File: config.mk
export PLATFORM = asap7
export DESIGN_NAME = alu_result_unit
export DESIGN_NICKNAME = d
export VERILOG_FILES = /design/src/rtl/alu_result_unit.sv
export SDC_FILE = /design/constraint.sdc
export NUM_CORES = 1
export LEC_CHECK = 0
export BUFFER_PORTS_ARGS = -buffer_cell BUFx4_ASAP7_75t_R
export CORE_MARGIN = 1.2
export CORE_UTILIZATION = 50
export CORNER = WC
export CTS_CLUSTER_SIZE = 30
export DETAILED_ROUTE_END_ITERATION = 16
export GPL_ROUTABILITY_DRIVEN = 0
export PLACE_DENSITY = 0.83
export SKIP_LAST_GASP = 1
export SLEW_MARGIN = 10
export SYNTH_ARGS = -nofsm -noshare
export SYNTH_HDL_FRONTEND = slang
export SYNTH_SLANG_ARGS = --single-unit
File: constraint.sdc
# times in ps, capacitances in fF
create_clock -name clk -period 1420 [get_ports clk]
set_clock_uncertainty 5 [all_clocks]
set_input_delay 213 -clock clk [delete_from_list [all_inputs] [get_ports clk]]
set_output_delay 213 -clock clk [all_outputs]
set_load 1 [all_outputs]
File: src/rtl/alu_result_unit.sv
// Registered result-select stage with a sequential unsigned shift-add multiplier
// that owns the HI/LO register pair.
module alu_result_unit #(
   parameter int         WIDTH   = 32,
   parameter logic [5:0] F_ALU   = 6'd63,
   parameter logic [5:0] F_SHIFT = 6'd62,
   parameter logic [5:0] F_HI    = 6'd61,
   parameter logic [5:0] F_LO    = 6'd60,
   parameter logic [5:0] F_MULTU = 6'd25
) (
   input  logic             clk,
   input  logic             rst_n,
   input  logic [5:0]       signal,
   input  logic             valid_in,
   output logic             ready,
   input  logic [WIDTH-1:0] alu_in,
   input  logic [WIDTH-1:0] shift_in,
   input  logic [WIDTH-1:0] mul_a,
   input  logic [WIDTH-1:0] mul_b,
   output logic [WIDTH-1:0] result,
   output logic             result_valid,
   output logic             busy,
   output logic             mul_done,
   output logic [WIDTH-1:0] hi_out,
   output logic [WIDTH-1:0] lo_out,
   output logic             state_dbg
);

   localparam int CW = $clog2(WIDTH + 1);

   typedef enum logic {S_IDLE = 1'b0, S_MUL = 1'b1} state_t;

   state_t           state_q, state_d;
   logic [WIDTH-1:0] result_q, result_d;
   logic             result_valid_q, result_valid_d;
   logic             mul_done_q, mul_done_d;
   logic [WIDTH-1:0] hi_q, hi_d;
   logic [WIDTH-1:0] lo_q, lo_d;
   logic [WIDTH-1:0] acc_q, acc_d;
   logic [WIDTH-1:0] mplier_q, mplier_d;
   logic [WIDTH-1:0] mcand_q, mcand_d;
   logic [CW-1:0]    count_q, count_d;
   logic [WIDTH:0]   step_sum;

   // Handshake: an operation transfers on a rising edge where valid_in && ready;
   // ready depends only on state, so the issuer simply holds the operation until then.
   assign busy      = (state_q == S_MUL);
   assign ready     = !busy;
   assign state_dbg = state_q;

   assign result       = result_q;
   assign result_valid = result_valid_q;
   assign mul_done     = mul_done_q;
   assign hi_out       = hi_q;
   assign lo_out       = lo_q;

   // One shift-add step: the carry-out lands in the top of acc, the sum LSB in mplier.
   assign step_sum = {1'b0, acc_q} + {1'b0, (mplier_q[0] ? mcand_q : {WIDTH{1'b0}})};

   always_comb begin
      state_d        = state_q;
      result_d       = result_q;
      result_valid_d = 1'b0;
      mul_done_d     = 1'b0;
      hi_d           = hi_q;
      lo_d           = lo_q;
      acc_d          = acc_q;
      mplier_d       = mplier_q;
      mcand_d        = mcand_q;
      count_d        = count_q;
      case (state_q)
         S_IDLE: begin
            if (valid_in) begin
               if (signal == F_MULTU) begin
                  acc_d    = '0;
                  mplier_d = mul_b;
                  mcand_d  = mul_a;
                  count_d  = CW'(WIDTH);
                  state_d  = S_MUL;
               end else begin
                  result_valid_d = 1'b1;
                  if (signal == F_ALU)        result_d = alu_in;
                  else if (signal == F_SHIFT) result_d = shift_in;
                  else if (signal == F_HI)    result_d = hi_q;
                  else if (signal == F_LO)    result_d = lo_q;
                  else                        result_d = '0;
               end
            end
         end
         S_MUL: begin
            acc_d    = step_sum[WIDTH:1];
            mplier_d = {step_sum[0], mplier_q[WIDTH-1:1]};
            count_d  = count_q - CW'(1);
            if (count_q == CW'(1)) begin
               hi_d       = step_sum[WIDTH:1];
               lo_d       = {step_sum[0], mplier_q[WIDTH-1:1]};
               mul_done_d = 1'b1;
               state_d    = S_IDLE;
            end
         end
         default: state_d = S_IDLE;
      endcase
   end

   always_ff @(posedge clk) begin
      if (!rst_n) begin
         state_q        <= S_IDLE;
         result_q       <= '0;
         result_valid_q <= 1'b0;
         mul_done_q     <= 1'b0;
         hi_q           <= '0;
         lo_q           <= '0;
         acc_q          <= '0;
         mplier_q       <= '0;
         mcand_q        <= '0;
         count_q        <= '0;
      end else begin
         state_q        <= state_d;
         result_q       <= result_d;
         result_valid_q <= result_valid_d;
         mul_done_q     <= mul_done_d;
         hi_q           <= hi_d;
         lo_q           <= lo_d;
         acc_q          <= acc_d;
         mplier_q       <= mplier_d;
         mcand_q        <= mcand_d;
         count_q        <= count_d;
      end
   end

endmodule

File: asap7_excerpts/config.mk
# Some lines of asap7/config.mk
# A value set with ?= is a default, which the design's own settings replace.
export DONT_USE_CELLS          = *x1p*_ASAP7* *xp*_ASAP7*
export DONT_USE_CELLS          += SDF* ICG*
export IO_PLACER_H             ?= M4
export IO_PLACER_V             ?= M5
export PLACE_DENSITY ?= 0.60
export MIN_ROUTING_LAYER       ?= M2
export MIN_CLK_ROUTING_LAYER   ?= M4
export MAX_ROUTING_LAYER       ?= M7
File: asap7_excerpts/tech.lef
# Some lines of asap7/lef/asap7_tech_1x_201209.lef
LAYER M1
  TYPE ROUTING ;
  DIRECTION VERTICAL ;
  PITCH 0.036 ;
  WIDTH 0.018 ;
END M1
LAYER M2
  TYPE ROUTING ;
  DIRECTION HORIZONTAL ;
  WIDTH 0.018 ;
  PITCH 0.045 0.036 ;
END M2
LAYER M3
  TYPE ROUTING ;
  DIRECTION VERTICAL ;
  PITCH 0.036 ;
  WIDTH 0.018 ;
END M3
LAYER M4
  TYPE ROUTING ;
  DIRECTION HORIZONTAL ;
  PITCH 0.048 ;
  WIDTH 0.024 ;
END M4
LAYER M5
  TYPE ROUTING ;
  DIRECTION VERTICAL ;
  PITCH 0.048 ;
  WIDTH 0.024 ;
END M5
LAYER M6
  TYPE ROUTING ;
  DIRECTION HORIZONTAL ;
  PITCH 0.064 ;
  WIDTH 0.032 ;
END M6
LAYER M7
  TYPE ROUTING ;
  DIRECTION VERTICAL ;
  PITCH 0.064 ;
  WIDTH 0.032 ;
  TYPE ROUTING ;
  DIRECTION VERTICAL ;
END M7
# Some lines of asap7/lef/asap7sc7p5t_28_R_1x_220121a.lef
SITE asap7sc7p5t
  CLASS CORE ;
  SIZE 0.054 BY 0.270 ;
END asap7sc7p5t
File: asap7_excerpts/setRC.tcl
# Some lines of asap7/setRC.tcl
# Resistance in kohm and capacitance in fF, per um of wire. Final timing uses extracted values instead.
set_layer_rc -layer M2 -resistance 4.62311E-02 -capacitance 1.84542E-01
set_layer_rc -layer M3 -resistance 3.63251E-02 -capacitance 1.53955E-01
set_layer_rc -layer M4 -resistance 2.03083E-02 -capacitance 1.89434E-01
set_layer_rc -layer M5 -resistance 1.93005E-02 -capacitance 1.71593E-01
set_layer_rc -layer M6 -resistance 1.18619E-02 -capacitance 1.76146E-01
set_layer_rc -layer M7 -resistance 1.25311E-02 -capacitance 1.47030E-01
set_wire_rc -signal -resistance 3.23151E-02 -capacitance 1.73323E-01
set_wire_rc -clock -resistance 5.13971E-02 -capacitance 1.44549E-01
File: asap7_excerpts/cells.lib
/* Parts of the Liberty data used for synthesis and timing (excerpt, values as in the source). It
   holds, for a selection of cell families, the type with the most instances after synthesis of run
   1. It also covers part of the worst setup path after synthesis of run 1. Delay tables are given
   for some arcs of that path, cut to the rows and columns near its slews and loads. Of an arc's
   conditions, only those that set its delay on the path are kept. All files have the units and
   conditions of the first. Everything else is left out. */
/* asap7/lib/NLDM/asap7sc7p5t_AO_RVT_SS_nldm_211120.lib.gz */
library (asap7sc7p5t_AO_RVT_SS_nldm_211120) {
  delay_model : table_lookup;
  capacitive_load_unit (1,ff);
  leakage_power_unit : "1pW";
  time_unit : "1ps";
  voltage_unit : "1V";
  nom_temperature : 100;
  nom_voltage : 0.63;
  operating_conditions (PVT_0P63V_100C) {
    process : 1;
    temperature : 100;
    voltage : 0.63;
  }
  lu_table_template (delay_template_7x7_x1) {
    variable_1 : input_net_transition;
    variable_2 : total_output_net_capacitance;
  }
  cell (AO32x1_ASAP7_75t_R) {
    area : 0.11664;
    pin (Y) {
      direction : output;
      function : "(A1 * A2 * A3) + (B1 * B2)";
      timing () {
        related_pin : "B2";
        timing_sense : positive_unate;
        timing_type : combinational;
        when : "(A1 * A2 * !A3 * B1)";
        cell_fall (delay_template_7x7_x1) {
          index_1 ("10, 20");
          index_2 ("1.44, 2.88");
          values ( \
            "49.647, 58.4521", \
            "52.4011, 61.1537" \
          );
        }
      }
    }
    pin (A1) {
      direction : input;
      capacitance : 0.466978;
    }
    pin (A2) {
      direction : input;
      capacitance : 0.382854;
    }
    pin (A3) {
      direction : input;
      capacitance : 0.431154;
    }
    pin (B1) {
      direction : input;
      capacitance : 0.415392;
    }
    pin (B2) {
      direction : input;
      capacitance : 0.373094;
    }
  }
}
/* asap7/lib/NLDM/asap7sc7p5t_INVBUF_RVT_SS_nldm_220122.lib.gz */
library (asap7sc7p5t_INVBUF_RVT_SS_nldm_211120) {
  lu_table_template (delay_template_7x7_x1) {
    variable_1 : input_net_transition;
    variable_2 : total_output_net_capacitance;
  }
  cell (BUFx2_ASAP7_75t_R) {
    area : 0.0729;
    leakage_power () {
      value : 1885.9;
    }
    pin (Y) {
      direction : output;
      function : "A";
    }
    pin (A) {
      direction : input;
      capacitance : 0.5065;
    }
  }
  cell (BUFx6f_ASAP7_75t_R) {
    area : 0.1458;
    pin (Y) {
      direction : output;
      function : "A";
      timing () {
        related_pin : "A";
        timing_sense : positive_unate;
        timing_type : combinational;
        cell_rise (delay_template_7x7_x1) {
          index_1 ("10, 20");
          index_2 ("5.76, 11.52");
          values ( \
            "26.2877, 32.9521", \
            "29.8465, 36.5101" \
          );
        }
      }
    }
    pin (A) {
      direction : input;
      capacitance : 1.11924;
    }
  }
  cell (INVx1_ASAP7_75t_R) {
    area : 0.04374;
    leakage_power () {
      value : 707.158;
    }
    pin (Y) {
      direction : output;
      function : "!A";
    }
    pin (A) {
      direction : input;
      capacitance : 0.578766;
    }
  }
}
/* asap7/lib/NLDM/asap7sc7p5t_OA_RVT_SS_nldm_211120.lib.gz */
library (asap7sc7p5t_OA_RVT_SS_nldm_211120) {
  lu_table_template (delay_template_7x7_x1) {
    variable_1 : input_net_transition;
    variable_2 : total_output_net_capacitance;
  }
  cell (OA211x2_ASAP7_75t_R) {
    area : 0.11664;
    pin (Y) {
      direction : output;
      function : "(A1 * B * C) + (A2 * B * C)";
      timing () {
        related_pin : "A2";
        timing_sense : positive_unate;
        timing_type : combinational;
        cell_fall (delay_template_7x7_x1) {
          index_1 ("20, 40, 80");
          index_2 ("1.44, 2.88, 5.76");
          values ( \
            "52.4528, 58.554, 68.2722", \
            "58.2497, 64.3504, 74.0541", \
            "70.5449, 76.6304, 86.3603" \
          );
        }
      }
    }
    pin (A1) {
      direction : input;
      capacitance : 0.452518;
    }
    pin (A2) {
      direction : input;
      capacitance : 0.481403;
    }
    pin (B) {
      direction : input;
      capacitance : 0.364942;
    }
    pin (C) {
      direction : input;
      capacitance : 0.375156;
    }
  }
}
/* asap7/lib/NLDM/asap7sc7p5t_SEQ_RVT_SS_nldm_220123.lib */
library (asap7sc7p5t_SEQ_RVT_SS_nldm_220123) {
  cell (DFFHQNx1_ASAP7_75t_R) {
    area : 0.2916;
    leakage_power () {
      value : 3148.24;
    }
    pin (QN) {
      direction : output;
      function : "IQN";
    }
    pin (CLK) {
      direction : input;
      capacitance : 0.446638;
    }
    pin (D) {
      direction : input;
      capacitance : 0.524726;
    }
    ff (IQN,IQNN) {
      clocked_on : "CLK";
      next_state : "!D";
    }
  }
}
/* asap7/lib/NLDM/asap7sc7p5t_SIMPLE_RVT_SS_nldm_211120.lib.gz */
library (asap7sc7p5t_SIMPLE_RVT_SS_nldm_211120) {
  lu_table_template (delay_template_7x7_x1) {
    variable_1 : input_net_transition;
    variable_2 : total_output_net_capacitance;
  }
  cell (OR3x1_ASAP7_75t_R) {
    area : 0.08748;
    pin (Y) {
      direction : output;
      function : "(A) + (B) + (C)";
      timing () {
        related_pin : "C";
        timing_sense : positive_unate;
        timing_type : combinational;
        cell_fall (delay_template_7x7_x1) {
          index_1 ("20, 40, 80");
          index_2 ("0.72, 1.44");
          values ( \
            "46.2898, 51.8108", \
            "49.9615, 55.4759", \
            "55.8616, 61.5917" \
          );
        }
      }
    }
    pin (A) {
      direction : input;
      capacitance : 0.549179;
    }
    pin (B) {
      direction : input;
      capacitance : 0.510903;
    }
    pin (C) {
      direction : input;
      capacitance : 0.511424;
    }
  }
}
Word-level counts from Yosys, hierarchy flattened
Cells that the tools add are included.

storage, ports and cells
  register bits after elaboration = 201
  bits in latches = 0
  memory bits (writable) = 0
  bits in read-only memories = 0
  input bits = 137
  output and inout bits = 101
  logic and storage cells = 51
  memories kept = 0

operators by class
  $add $sub $neg = 2
  multipliers = 0
  div/mod/pow operators = 0
  $lt $le $gt $ge = 0
  equal/unequal tests = 8
  shift-type cells = 0
  multiplexer cells = 20
  bitwise logic cells = 4
  reductions and logical operators = 7

operator list
  operator                                                               number
  32-bit 2-to-1 mux                                                      9
  32-bit one-hot mux with 2 select lines                                 2
  32-bit by 32-bit adder with 33-bit output                              1
  6-bit equality test, second input constant                             4
  6-bit 2-to-1 mux                                                       2
  6-bit one-hot mux with 2 select lines                                  1
  6-bit by 1-bit equality test with 1-bit output, second input constant  1
  6-bit by 5-bit equality test with 1-bit output, second input constant  1
  2-bit AND reduction                                                    3
  3-bit AND reduction                                                    2
  6-bit by 1-bit subtractor with 6-bit output, second input constant     1
  1-bit 2-to-1 mux                                                       5
  2-bit inequality test, second input constant                           2
  1-bit inverter                                                         4
  3-bit OR reduction                                                     1
  1-bit one-hot mux with 2 select lines                                  1
  1-bit zero test                                                        1

Longest topological paths before layout
Gate-level depths: netlist of run 1.

  depth after elaboration = 5
  mapped depth = 14
  mapped depth without buffers = 9

Worst setup path before layout of run 1
No wires, ideal clock.

  kind = flip-flop to flip-flop
  start = register mplier_q[0]
  end = register hi_q[27] (netlist: hi_out[27])
  setup time = 8.2 ps
  arrival time = 713.2 ps
  data required time = 1406.8 ps
  slack = 693.6 ps
  stages on the path, launching flop included = 15
  buffers on the path = 5
  period minus slack after synthesis = 726.4 ps
  path through = DFFHQNx1 -> BUFx12f -> BUFx6f -> BUFx3 -> BUFx2 -> OR2x2 -> FAx1 -> OA21x2 -> AO32x1 -> OAI22x1 -> AOI21x1 -> OA211x2 -> OR3x1 -> AO32x1 -> BUFx3

between the ends
  longest elaborated chain between the ends = 2

ends and longest elaborated chain
  element                                    RTL line  source
  start: declaration                         40        logic [WIDTH-1:0] mplier_q, mplier_d;
  start signal: assignment                   125       mplier_q <= mplier_d;
  32-bit 2-to-1 mux                          58        assign step_sum = {1'b0, acc_q} + {1'b0, (mplier_q[0] ? mcand_q : {WIDTH{1'b0}})};
  32-bit by 32-bit adder with 33-bit output  58
  end signal: assignment                     122       hi_q <= hi_d;
  end: declaration                           37        logic [WIDTH-1:0] hi_q, hi_d;

Every way passes these cells.
A chain may end at the register's enable or synchronous reset.

Final worst setup path of run 1
  start = register mplier_q[0]
  end = register hi_q[23] (netlist: hi_out[23])

Same word-level chain as after synthesis.

Use of the excerpt's cells after synthesis of run 1
cells by type
  cell              number  area (µm²)
  BUFx2             225     16.402
  DFFHQNx1          201     58.612
  INVx1             196     8.573
  OA211x2           122     14.230
  OR3x1             32      2.799
  AO32x1            28      3.266
  BUFx6f            1       0.146
  other types (36)  764     90.965
  total             1569    194.993

Cell delays on the worst setup path before layout of run 1
No wires, ideal clock.

launch
  kind = flip-flop to flip-flop
  clock arrival at the launching flip-flop = 0.0 ps

arcs
  cell      timing arc  edges         input slew (ps)  output load (fF)  cell delay (ps)  arrival at the output (ps)
  DFFHQNx1  CLK -> QN   rise -> rise  0.0              2.18              81.1             81.1
  BUFx12f   A -> Y      rise -> rise  49.2             8.84              37.2             118.3
  BUFx6f    A -> Y      rise -> rise  18.9             8.98              33.2             151.5
  BUFx3     A -> Y      rise -> rise  27.4             6.05              40.7             192.2
  BUFx2     A -> Y      rise -> rise  34.9             9.00              60.4             252.6
  OR2x2     B -> Y      rise -> rise  69.0             1.39              45.3             297.9
  FAx1      CI -> CON   rise -> fall  18.8             2.27              38.4             336.3
  OA21x2    A2 -> Y     fall -> fall  66.2             0.37              49.2             385.5
  AO32x1    B2 -> Y     fall -> fall  14.2             2.08              54.7             440.2
  OAI22x1   A2 -> Y     fall -> rise  32.1             3.33              40.9             481.1
  AOI21x1   A1 -> Y     rise -> fall  65.0             4.07              45.4             526.5
  OA211x2   A2 -> Y     fall -> fall  55.4             3.12              69.9             596.4
  OR3x1     C -> Y      fall -> fall  33.1             0.38              46.1             642.5
  AO32x1    A2 -> Y     fall -> fall  15.8             0.59              43.7             686.2
  BUFx3     A -> Y      fall -> fall  17.4             0.52              27.0             713.2

end of the path
  arrival time = 713.2 ps
  data required time = 1406.8 ps
  slack = 693.6 ps

==> results by group, run 1 <==
Routing
  • Vias after detailed routing: 14,630
  • Residual DRC: 0
  • DRT M2 WL: 1675 um
  • First DRT Iteration DRCs: 485
  • Final WL: 4655 um
  • M3 wire len: 2098 um
  • TritonRoute pass-1 iters: 5
  • ANT nets after route: 0
  • WL/cell: 2.628 um
  • M4 routed WL: 694 um
  • Via-to-Cell Ratio: 8.260

Place
  • Port bufs: 237
  • DP HPWL: 3491 um
  • Placed Cells: 1,725

Pwr
  • Leakage power: 3056 nW
  • Peak VDD IR: 0.0007052 V
  • Power Density: 1249 nW/um^2

Clock network
  • Clock buffer depth: 3
  • Root buf cell: BUFx4
  • Clock-pin slew on the worst setup and hold paths: 24 ps
  • TritonCTS Sinks: 201
  • CTS resizes: 0
  • Postcts setup bufs: 0
  • # hold bufs at CTS: 0
  • CTS tree: done
  • CTS buffer count: 25
  • Htree depth: 1
  • Worst skew pair latency: 144 ps

Setup path
  • CP Data Arrival Time: 972 ps
  • Crit path launch type: register
  • Critical Path Sink: hi_out[23]
  • Reg2Reg Depth: 9
  • Crit path max fanout: 42
  • Flop2flop setup slack: 575 ps
  • Reg2reg start: mplier_q[0]
  • CP startpoint: mplier_q[0]
  • Crit. End Element: register
  • CP Class: register to register
  • Reg-to-Reg End: hi_out[23]
  • Critical Path RT: 1547 ps

Yosys
  • Primary FF master, synth: DFFHQNx1
  • Cells after Synth: 1,569
  • Yosys warns: 1
  • Syn avg cell area: 0.1243 um^2
  • Number of synthesized register bits: 201
  • Mapped Nets: 1,707
  • Register area share after synthesis: 30.06%
  • FFs w/ async S/R, synth: 0%
  • Syn Std Cell Area: 195.0 um^2
  • Yosys cell types: 43

STA
  • Final setup fails: 0
  • Final Critical Period: 845.5 ps
  • Sum Neg Setup Slack: 0 ps
  • Slew margin rel.: 27.33%
  • Worst slew pin tran: 232.6 ps
  • Ratio of final minimum period to clock period: 59.54%
  • RSZ-0062 raised after global routing: false
  • Hold slack: 72.93 ps
  • Fin. max-slew vios: 0
  • Final hold vios: 0
  • Maximum clock rate: 1183 MHz

Min path
  • Hold_sp: hi_out[19]
  • Worst hold stages: 1
  • Hold Crit Class: register to register

Layout
  • Final core area utilization: 55.75%
  • Share of cells above drive strength 1: 41.49%
  • Finished Layout Cells: 1,771
  • Syn-to-layout area delta: 9.242%
  • Inserted Diodes: 0
  • Final nets: 1,748

Floorplanning
  • Io pins: 238
  • Die Area: 490.5 um^2
  • CORE AREA: 382.1 um^2
  • # rows: 72
  • Die Y-Extent: 22.15 um
  • Die W: 22.15 um
  • Initial Util: 51.03%

Global routing
  • Vias in the first global route: 12,910
  • Total GRT Usage: 10.95%
  • First-pass GRT wire length: 6960 um
  • Largest net degree at the start of global routing: 98
  • Overflow after GRT: 0

Outcome
  • Outcome: finished clean

Run
  • Max cap viols: 0
-- worst max-delay path, cell delays in order, from the launching register on --
cell	delay, ps
DFFHQNx3	193
BUFx2	145
NOR2x1	56
XNOR2x1	63
AO32x1	79
AO21x1	44
AO21x1	65
OR4x1	65
OA211x2	57
AND4x1	29
-- synth_stat cells, drive strengths merged, types with 19 or more instances --
cell type	instances	area, um^2
OAI22	30	4.374
AO221	74	10.80
AND2	58	5.074
AO21	58	5.088
BUF	237	18.24
INV	197	8.646
AO31	21	4.899
XOR2	24	3.849
AO32	28	3.266
OR3	32	2.799
NOR2	90	7.932
XNOR2	43	6.955
AND3	55	4.811
OR2	19	1.662
NAND2	104	9.098
OA211	122	14.23
OA222	31	5.424
OA21	32	3.266
DFFHQN	201	58.61
AND4	23	2.347
-- cell type report --
class	instances	area [um^2]
Inverter	197	8.690
Clock buffer	43	6.036
Sequential cell	201	58.67
Tap cell	144	4.199
Fill cell	1829	169.1
Timing Repair Buffer	251	25.84
Clock inverter	1	0.07290
Multi-Input combinational cell	934	109.5
-- sequential cells by signal, indices dropped and copies added (netlist names) --
register,flops
acc_q,32
count_q,6
mul_done,1
busy,1
mcand_q,32
result,32
result_valid,1
lo_out,32
hi_out,32
mplier_q,32
-- logic make-up after synthesis --
family | share of synthesized area (%)
adder cells (fa/ha/maj) | 0.7103
XOR/XNOR | 5.541
buffers and inverters | 13.79
AO/OA/AOI/OAI | 31.22
AND/OR/NAND/NOR | 18.69
flip-flops | 30.06
-- where the power goes --
part           switching [mW]  internal (mW)  leakage [nW]  total, mW
logic                 0.00808         0.0128          2430     0.0233
clock network          0.0470         0.0604           109      0.107
registers            0.000839          0.134           513      0.135
total                  0.0559          0.207          3060      0.266
-- worst min path at each step --
| stage | end | slack [ps] |
|---|---|---|
| after floorplan | hi_out[10] | 69 |
| after global placement | hi_out[21] | 72 |
| after detailed placement | hi_out[10] | 73 |
| after CTS | hi_out[10] | 73 |
| after global routing | hi_out[10] | 73 |
| final | hi_out[19] | 73 |
-- layer usage --
layer  GRT usage, %  share of wire, %
M7                0                 0
M4            3.487                15
M6                0                 0
M5            2.693               4.0
M2            26.09                36
M3            21.21                45
-- cell usage in the layout (no fill, tap or decap), types with 3 or more instances in the layout --
master and count:
INVx3 3, OR4x1 5, BUFx5 3, BUFx4 240, DFFHQNx1 199, AO211x2 6, OAI22x1 30, NOR3x1 7
NAND3x1 6, AO221x1 73, XNOR2x1 4, AO22x1 10, INVx1 194, OA21x2 32, XOR2x2 24, OA222x2 31
OR2x2 19, AND4x1 23, NAND2x1 104, OAI21x1 12, AO31x2 21, AND3x1 55, NOR2x1 89, OA31x2 9
OR3x1 32, AO21x1 56, BUFx8 22, AOI22x1 3, AOI211x1 9, XNOR2x2 39, AO32x1 28, BUFx4f 7
AND2x2 58, BUFx2 18, OA211x2 122, MAJx2 9, AOI21x1 11
-- through the flow --
| stage | power, mW | setup slack (ps) | cell area (um^2) |
|---|---|---|---|
| 6_report | 0.2660 | 574.5 | 213.0 |
| 5_1_grt | 0.2726 | 560.1 | 213.0 |
| 4_1_cts | 0.2669 | 600.5 | 212.4 |
| 3_5_place_dp | 0.1629 | 606.8 | 206.3 |
| 3_3_place_gp | 0.1628 | 620.1 | 206.3 |
| 2_1_floorplan | 0.1532 | 693.6 | 195.0 |
(Power assumes the default switching activity.)
==> inputs of run 2 (changes only) <==
--- a/config.mk
+++ b/config.mk
@@ -5,6 +5,7 @@
 export SDC_FILE = /design/constraint.sdc
 export NUM_CORES = 1
 export LEC_CHECK = 0
+export ABC_AREA = 1
 export BUFFER_PORTS_ARGS = -buffer_cell BUFx4_ASAP7_75t_R
 export CORE_MARGIN = 1.2
 export CORE_UTILIZATION = 50
@@ -12,7 +13,7 @@
 export CTS_CLUSTER_SIZE = 30
 export DETAILED_ROUTE_END_ITERATION = 16
 export GPL_ROUTABILITY_DRIVEN = 0
-export PLACE_DENSITY = 0.83
+export PLACE_DENSITY = 0.86
 export SKIP_LAST_GASP = 1
 export SLEW_MARGIN = 10
 export SYNTH_ARGS = -nofsm -noshare
==> constraint.sdc (replaced) <==
# times in ps, capacitances in fF
create_clock -name clk -period 697 [get_ports clk]
set_clock_uncertainty 5 [all_clocks]
set_input_delay 104.55 -clock clk [delete_from_list [all_inputs] [get_ports clk]]
set_output_delay 104.55 -clock clk [all_outputs]
set_load 1 [all_outputs]
==> run 2 against run 1 <==
Die area fell by 2.0%. Non-clock buffer count rose by 12. Combinational power rose by 91%. Count of clock-buffer cells in the layout fell by 3. Sequential share of layout area fell by 0.72 points. Maximum frequency rose by 31%. Flip-flop and latch count did not move. Wire length rose by 0.73%. Clock power rose by 100%. Critical path depth rose by 3. Via count fell by 3.3%. Synthesized area fell by 2.2%. Largest cell class unchanged. Largest power group unchanged.
==> results by group, run 2 <==
Outcome
  • Outcome: finished clean

Floorplanning
  • # rows: 71
  • Die Y-Extent: 21.93 um
  • CORE AREA: 372.7 um^2
  • Die Area: 480.9 um^2
  • Io pins: 238
  • Die W: 21.93 um
  • Initial Util: 51.17%

Yosys
  • Syn avg cell area: 0.1183 um^2
  • Number of synthesized register bits: 201
  • Cells after Synth: 1,612
  • Mapped Nets: 1,750
  • Register area share after synthesis: 30.74%
  • Post-synth top area share: 30.74%
  • FFs w/ async S/R, synth: 0%
  • Primary FF master, synth: DFFHQNx1
  • Largest cells by area after synthesis: DFFHQNx1 31%, AOI21x1 7.8%, INVx1 7.4%
  • Count leader, synth: INVx1
  • Yosys cell types: 36
  • Syn Std Cell Area: 190.7 um^2
  • Yosys warns: 1
  • Post-synth top cells: 324 x INVx1, 201 x DFFHQNx1, 159 x NAND2x1
  • Synth area leader: DFFHQNx1

Clock network
  • CTS buffer count: 25
  • Worst skew pair latency: 143 ps
  • Clock-pin slew on the worst setup and hold paths: 23 ps
  • Htree depth: 1
  • Clock buffer depth: 3
  • TritonCTS Sinks: 201
  • Root buf cell: BUFx4
  • CTS tree: done
  • Postcts setup bufs: 0

Pwr
  • Peak VDD IR: 0.001074 V
  • Power Density: 2442 nW/um^2
  • Leakage power: 3041 nW

Setup path
  • Crit path max fanout: 13
  • Cell family with most CP delay: simple AND/OR/NAND/NOR gates
  • Max stage delay on crit path: 154 ps
  • WP buf/inv: 2
  • Critical Path RT: 803 ps
  • Reg2Reg Depth: 12
  • Crit. End Element: register
  • Crit path launch type: register
  • CP Class: register to register
  • CP Data Arrival Time: 752 ps
  • Crit. path cell count: 12
  • Crit-path slowest cell: DFFHQNx3
  • CP Cell Sequence: BUFx5 -> NOR2x1 -> XOR2x2 -> NAND2x1 -> NOR2x1 -> NAND2x1 -> AOI21x1 -> INVx2 -> NAND2x1 -> AOI21x1 -> OAI21x1 -> AOI21x1

STA
  • Slew margin rel.: 19.08%
  • Ratio of final minimum period to clock period: 92.65%
  • Fin. max-slew vios: 0
  • Final Critical Period: 645.7 ps
  • Sum Neg Setup Slack: 0 ps
  • Worst setup margin: 51.26 ps
  • Worst slew pin tran: 258.9 ps
  • Final setup fails: 0
  • Final hold vios: 0
  • RSZ-0062 raised after global routing: false
  • Maximum clock rate: 1549 MHz
  • Hold slack: 17.26 ps

Routing
  • Final WL: 4689 um
  • Via-to-Cell Ratio: 7.245
  • ANT nets after route: 0
  • WL/cell: 2.401 um
  • TritonRoute pass-1 iters: 4
  • First DRT Iteration DRCs: 232
  • Vias after detailed routing: 14,150
  • Residual DRC: 0

Run
  • Max cap viols: 0

Layout
  • Final nets: 1,934
  • Share of cells above drive strength 1: 32.69%
  • Syn-to-layout area delta: 14.66%
  • Final core area utilization: 58.67%
  • Most frequent cells in the layout: 319 x INVx1, 240 x BUFx4, 200 x DFFHQNx1
  • Commonest non-fill, non-tap cell in the layout: INVx1
  • Inserted Diodes: 0
  • Fillers: 1,884

Global routing
  • Largest net degree at the start of global routing: 64
  • Total GRT Usage: 11.63%
  • First-pass GRT wire length: 7217 um
  • Overflow after GRT: 0
  • Vias in the first global route: 13,470

Place
  • Port bufs: 237
  • Place WS: 65.56 ps
  • DP HPWL: 3672 um

Min path
  • Worst hold stages: 2
  • Hold Crit Class: input pin to register
[run 2: cell count changes after synthesis, moves of 68 or more]
cell / previous run / this run
INVx1: 196 / 324
BUFx2: 225 / 99
AOI21x1: 11 / 128
OAI21x1: 12 / 107
AO221x1: 73 / 0
AO22x1: 10 / 78
[run 2: path summary, 6_finish.rpt]
path	from	slack [ps]	end
worst min-delay path	mul_a[1]	17	mcand_q[1]
worst min register to register	hi_out[19]	78	hi_out[19]
worst max register to register	mplier_q[0]	51	acc_q[23]
worst max-delay path	mplier_q[0]	51	acc_q[23]
[run 2: layout make-up]
cell class                      instances  area, um^2  area share, %
Tap cell                              142       4.141          1.894
Clock inverter                          2      0.1750        0.08002
Sequential cell                       201       58.64          26.82
Multi-Input combinational cell        972       108.7          49.70
Inverter                              333       14.83          6.782
Clock buffer                           40       5.686          2.601
Timing Repair Buffer                  263       26.51          12.12
[run 2: timing repair]
item	CTS	global route
gates resized for setup	0	0
endpoints found under the hold margin	1	2
hold buffers	1	2
[run 2: through the flow]
step	power, mW	instances	area (um^2)
CTS	0.5344	1951	218.5
global placement	0.3282	1908	212.6
finish	0.5340	1953	218.6
floorplan	0.3054	1612	190.7
detailed placement	0.3286	1908	212.6
global route	0.5461	1953	218.6
[run 2: logic make-up after synthesis]
kind of cell / count (synthesis) / synth area share, %
adder cells (fa/ha/maj): 1 / 0.1070
flip-flops: 201 / 30.74
AND/OR/NAND/NOR: 405 / 20.89
buffers and inverters: 439 / 12.29
AO/OA/AOI/OAI: 514 / 31.58
XOR/XNOR: 52 / 4.404
[run 2: worst register-to-register path: cells and delay by family (launching register included)]
family / cells / stage delay (ps)
flip-flops: 1 / 154
buffers and inverters: 2 / 108
XOR/XNOR: 1 / 59
AO/OA/AOI/OAI: 4 / 105
AND/OR/NAND/NOR: 5 / 184
[run 2: where the power goes]
group          switching, mW  total (mW)  internal [mW]
combinational         0.0182      0.0445         0.0239
sequential           0.00194       0.275          0.273
clock                 0.0964       0.214          0.118
[run 2: layer usage]
| metal | track usage [%] | vias to the layer above | wire (um) |
|---|---|---|---|
| M1 | - | 5506 | - |
| M2 | 25.70 | 7574 | 1640 |
| M3 | 23.77 | 890 | 2272 |
| M4 | 3.623 | 180 | 559 |
| M5 | 3.407 | 0 | 216 |
| M6 | 0 | 0 | 0 |
| M7 | 0 | - | 0 |
==> inputs of run 3 (changes only) <==
==> constraint.sdc (replaced) <==
# times in ps, capacitances in fF
create_clock -name clk -period 550 [get_ports clk]
set_clock_uncertainty 5 [all_clocks]
set_input_delay 82.5 -clock clk [delete_from_list [all_inputs] [get_ports clk]]
set_output_delay 82.5 -clock clk [all_outputs]
set_load 1 [all_outputs]
==> run 3 against run 2 <==
The run now ends with setup timing unresolved. Worst hold slack got worse by 9.7 ps. Critical path depth increased by 2. Global-route usage increased by 0.57 points. Maximum frequency increased by 13%. Largest cell class unchanged.
==> results by group, run 3 (synthesis gave the netlist of run 2 again) <==
Pwr
  • Tot Pwr: 0.7038 mW
  • P_int: 0.5500 mW
  • Sequential power share: 49.5%
  • Clock power frac: 41.5%
  • Net Sw Frac: 21.37%
  • Comb pwr share: 9.0%
  • Leakage power: 3461 nW
  • Psw: 0.1504 mW
  • Peak VDD IR: 0.001304 V
  • Power Density: 2980 nW/um^2

Clock network
  • CTS tree: done
  • Root buf cell: BUFx4
  • Htree depth: 1
  • Clock buffer depth: 3
  • Clock-pin slew on the worst setup and hold paths: 24 ps
  • TritonCTS Sinks: 201
  • Worst skew pair latency: 146 ps
  • CTS buffer count: 26

STA
  • Hold slack: 7.587 ps
  • Fin. max-slew vios: 0
  • Slew margin rel.: 16.23%
  • Final setup fails: 38
  • Worst slew pin tran: 268.1 ps
  • RSZ-0062 raised after global routing: true
  • Ratio of final minimum period to clock period: 104.3%
  • Final hold vios: 0
  • Maximum clock rate: 1744 MHz
  • Worst setup margin: -23.54 ps
  • Final Critical Period: 573.5 ps

Routing
  • Final WL: 4974 um
  • First DRT Iteration DRCs: 242
  • ANT nets after route: 0
  • WL/cell: 2.308 um
  • Via-to-Cell Ratio: 7.058
  • Vias after detailed routing: 15,210
  • Residual DRC: 0
  • TritonRoute pass-1 iters: 4

Floorplanning
  • Die W: 21.93 um
  • # rows: 71
  • Initial Util: 51.17%
  • Die Y-Extent: 21.93 um
  • Die Area: 480.9 um^2
  • CORE AREA: 372.7 um^2
  • Io pins: 238

Place
  • Port bufs: 237
  • DP HPWL: 3866 um
  • Place WS: -29.14 ps
  • Placed Cells: 2,035

Layout
  • Share of cells above drive strength 1: 40.09%
  • Inserted Diodes: 0
  • Final core area utilization: 63.38%
  • Final nets: 2,135
  • Commonest non-fill, non-tap cell in the layout: INVx1
  • Most frequent cells in the layout: 318 x INVx1, 240 x BUFx4, 200 x DFFHQNx1
  • Finished Layout Cells: 2,155
  • Syn-to-layout area delta: 23.87%

Setup path
  • Crit path max fanout: 12
  • Max stage delay on crit path: 118 ps
  • CP Class: register to register
  • CP Data Arrival Time: 680 ps
  • Critical Path RT: 656 ps
  • Crit path launch type: register
  • CP Cell Sequence: BUFx12f -> BUFx6f -> NOR2x2 -> NAND2x1 -> NAND2x2 -> NOR2x2 -> NAND2x2 -> NOR2x1 -> AND2x2 -> INVx1 -> OAI21x1 -> NOR2x1 -> OAI21x1 -> AOI21x1
  • Crit-path slowest cell: DFFHQNx3
  • Crit. End Element: register

Global routing
  • Overflow after GRT: 0
  • Largest net degree at the start of global routing: 82
  • First-pass GRT wire length: 7580 um
  • Total GRT Usage: 12.19%
  • Vias in the first global route: 14,480

Outcome
  • Outcome: finished, violations left
  • Violated checks: setup timing

Min path
  • Hold Crit Class: input pin to register

Run
  • Max cap viols: 0
## run 3: power by group through the flow
stage	Sequential, mW	Clock, mW	Combinational [mW]
after global routing	0.349	0.305	0.0657
after CTS	0.349	0.293	0.0597
final	0.349	0.292	0.0630
after global placement	0.360	0	0.0557
after detailed placement	0.360	0	0.0561
after floorplan	0.360	0	0.0266
## run 3: area by class of cell
cell class,count,area (um^2)
fill,1854,136.5
multi-input combinational,972,109.4
sequential,201,58.64
timing repair buffer,463,42.78
inverter,333,14.84
clock buffer,44,6.444
tap,142,4.141
## run 3: worst paths after layout
path,from,to,slack [ps],cells after the start
hold reg to reg,hi_out[22],hi_out[22],78,1
setup reg to reg,mplier_q[0],acc_q[26],-24,14
setup / recovery,mplier_q[0],acc_q[26],-24,14
hold / removal,shift_in[30],result[30],8,4
## run 3: timing repair
item                                   in CTS  in global routing
resized for setup                          13                 10
setup buffers                               7                  3
endpoints found under the hold margin      33                 33
hold buffers                               33                 33
pin swaps                                   8                 11
setup endpoints to repair                  44                 49
## run 3: worst max-delay path: cells and delay by family (launching register included)
kind / cells / cell delay, ps
flip-flops: 1 / 118
AO/OA/AOI/OAI: 3 / 60
buffers and inverters: 3 / 101
AND/OR/NAND/NOR: 8 / 246
## run 3: per-stage QoR
stage	area, um^2	TNS (ps)
2_1_floorplan	190.7	-236.3
3_3_place_gp	222.8	-299.6
3_5_place_dp	222.8	-575.1
4_1_cts	233.0	-275.5
5_1_grt	236.2	-1108
6_report	236.2	-444.7
## run 3: layer usage
layer  wire length [um]  GRT usage, %  vias up
M1                    -             -     5909
M2                 1720         26.93     8116
M3                 2503         26.08     1000
M4                  559         3.044      184
M5                  192         2.824        0
M6                    0             0        0
M7                    0             0        -
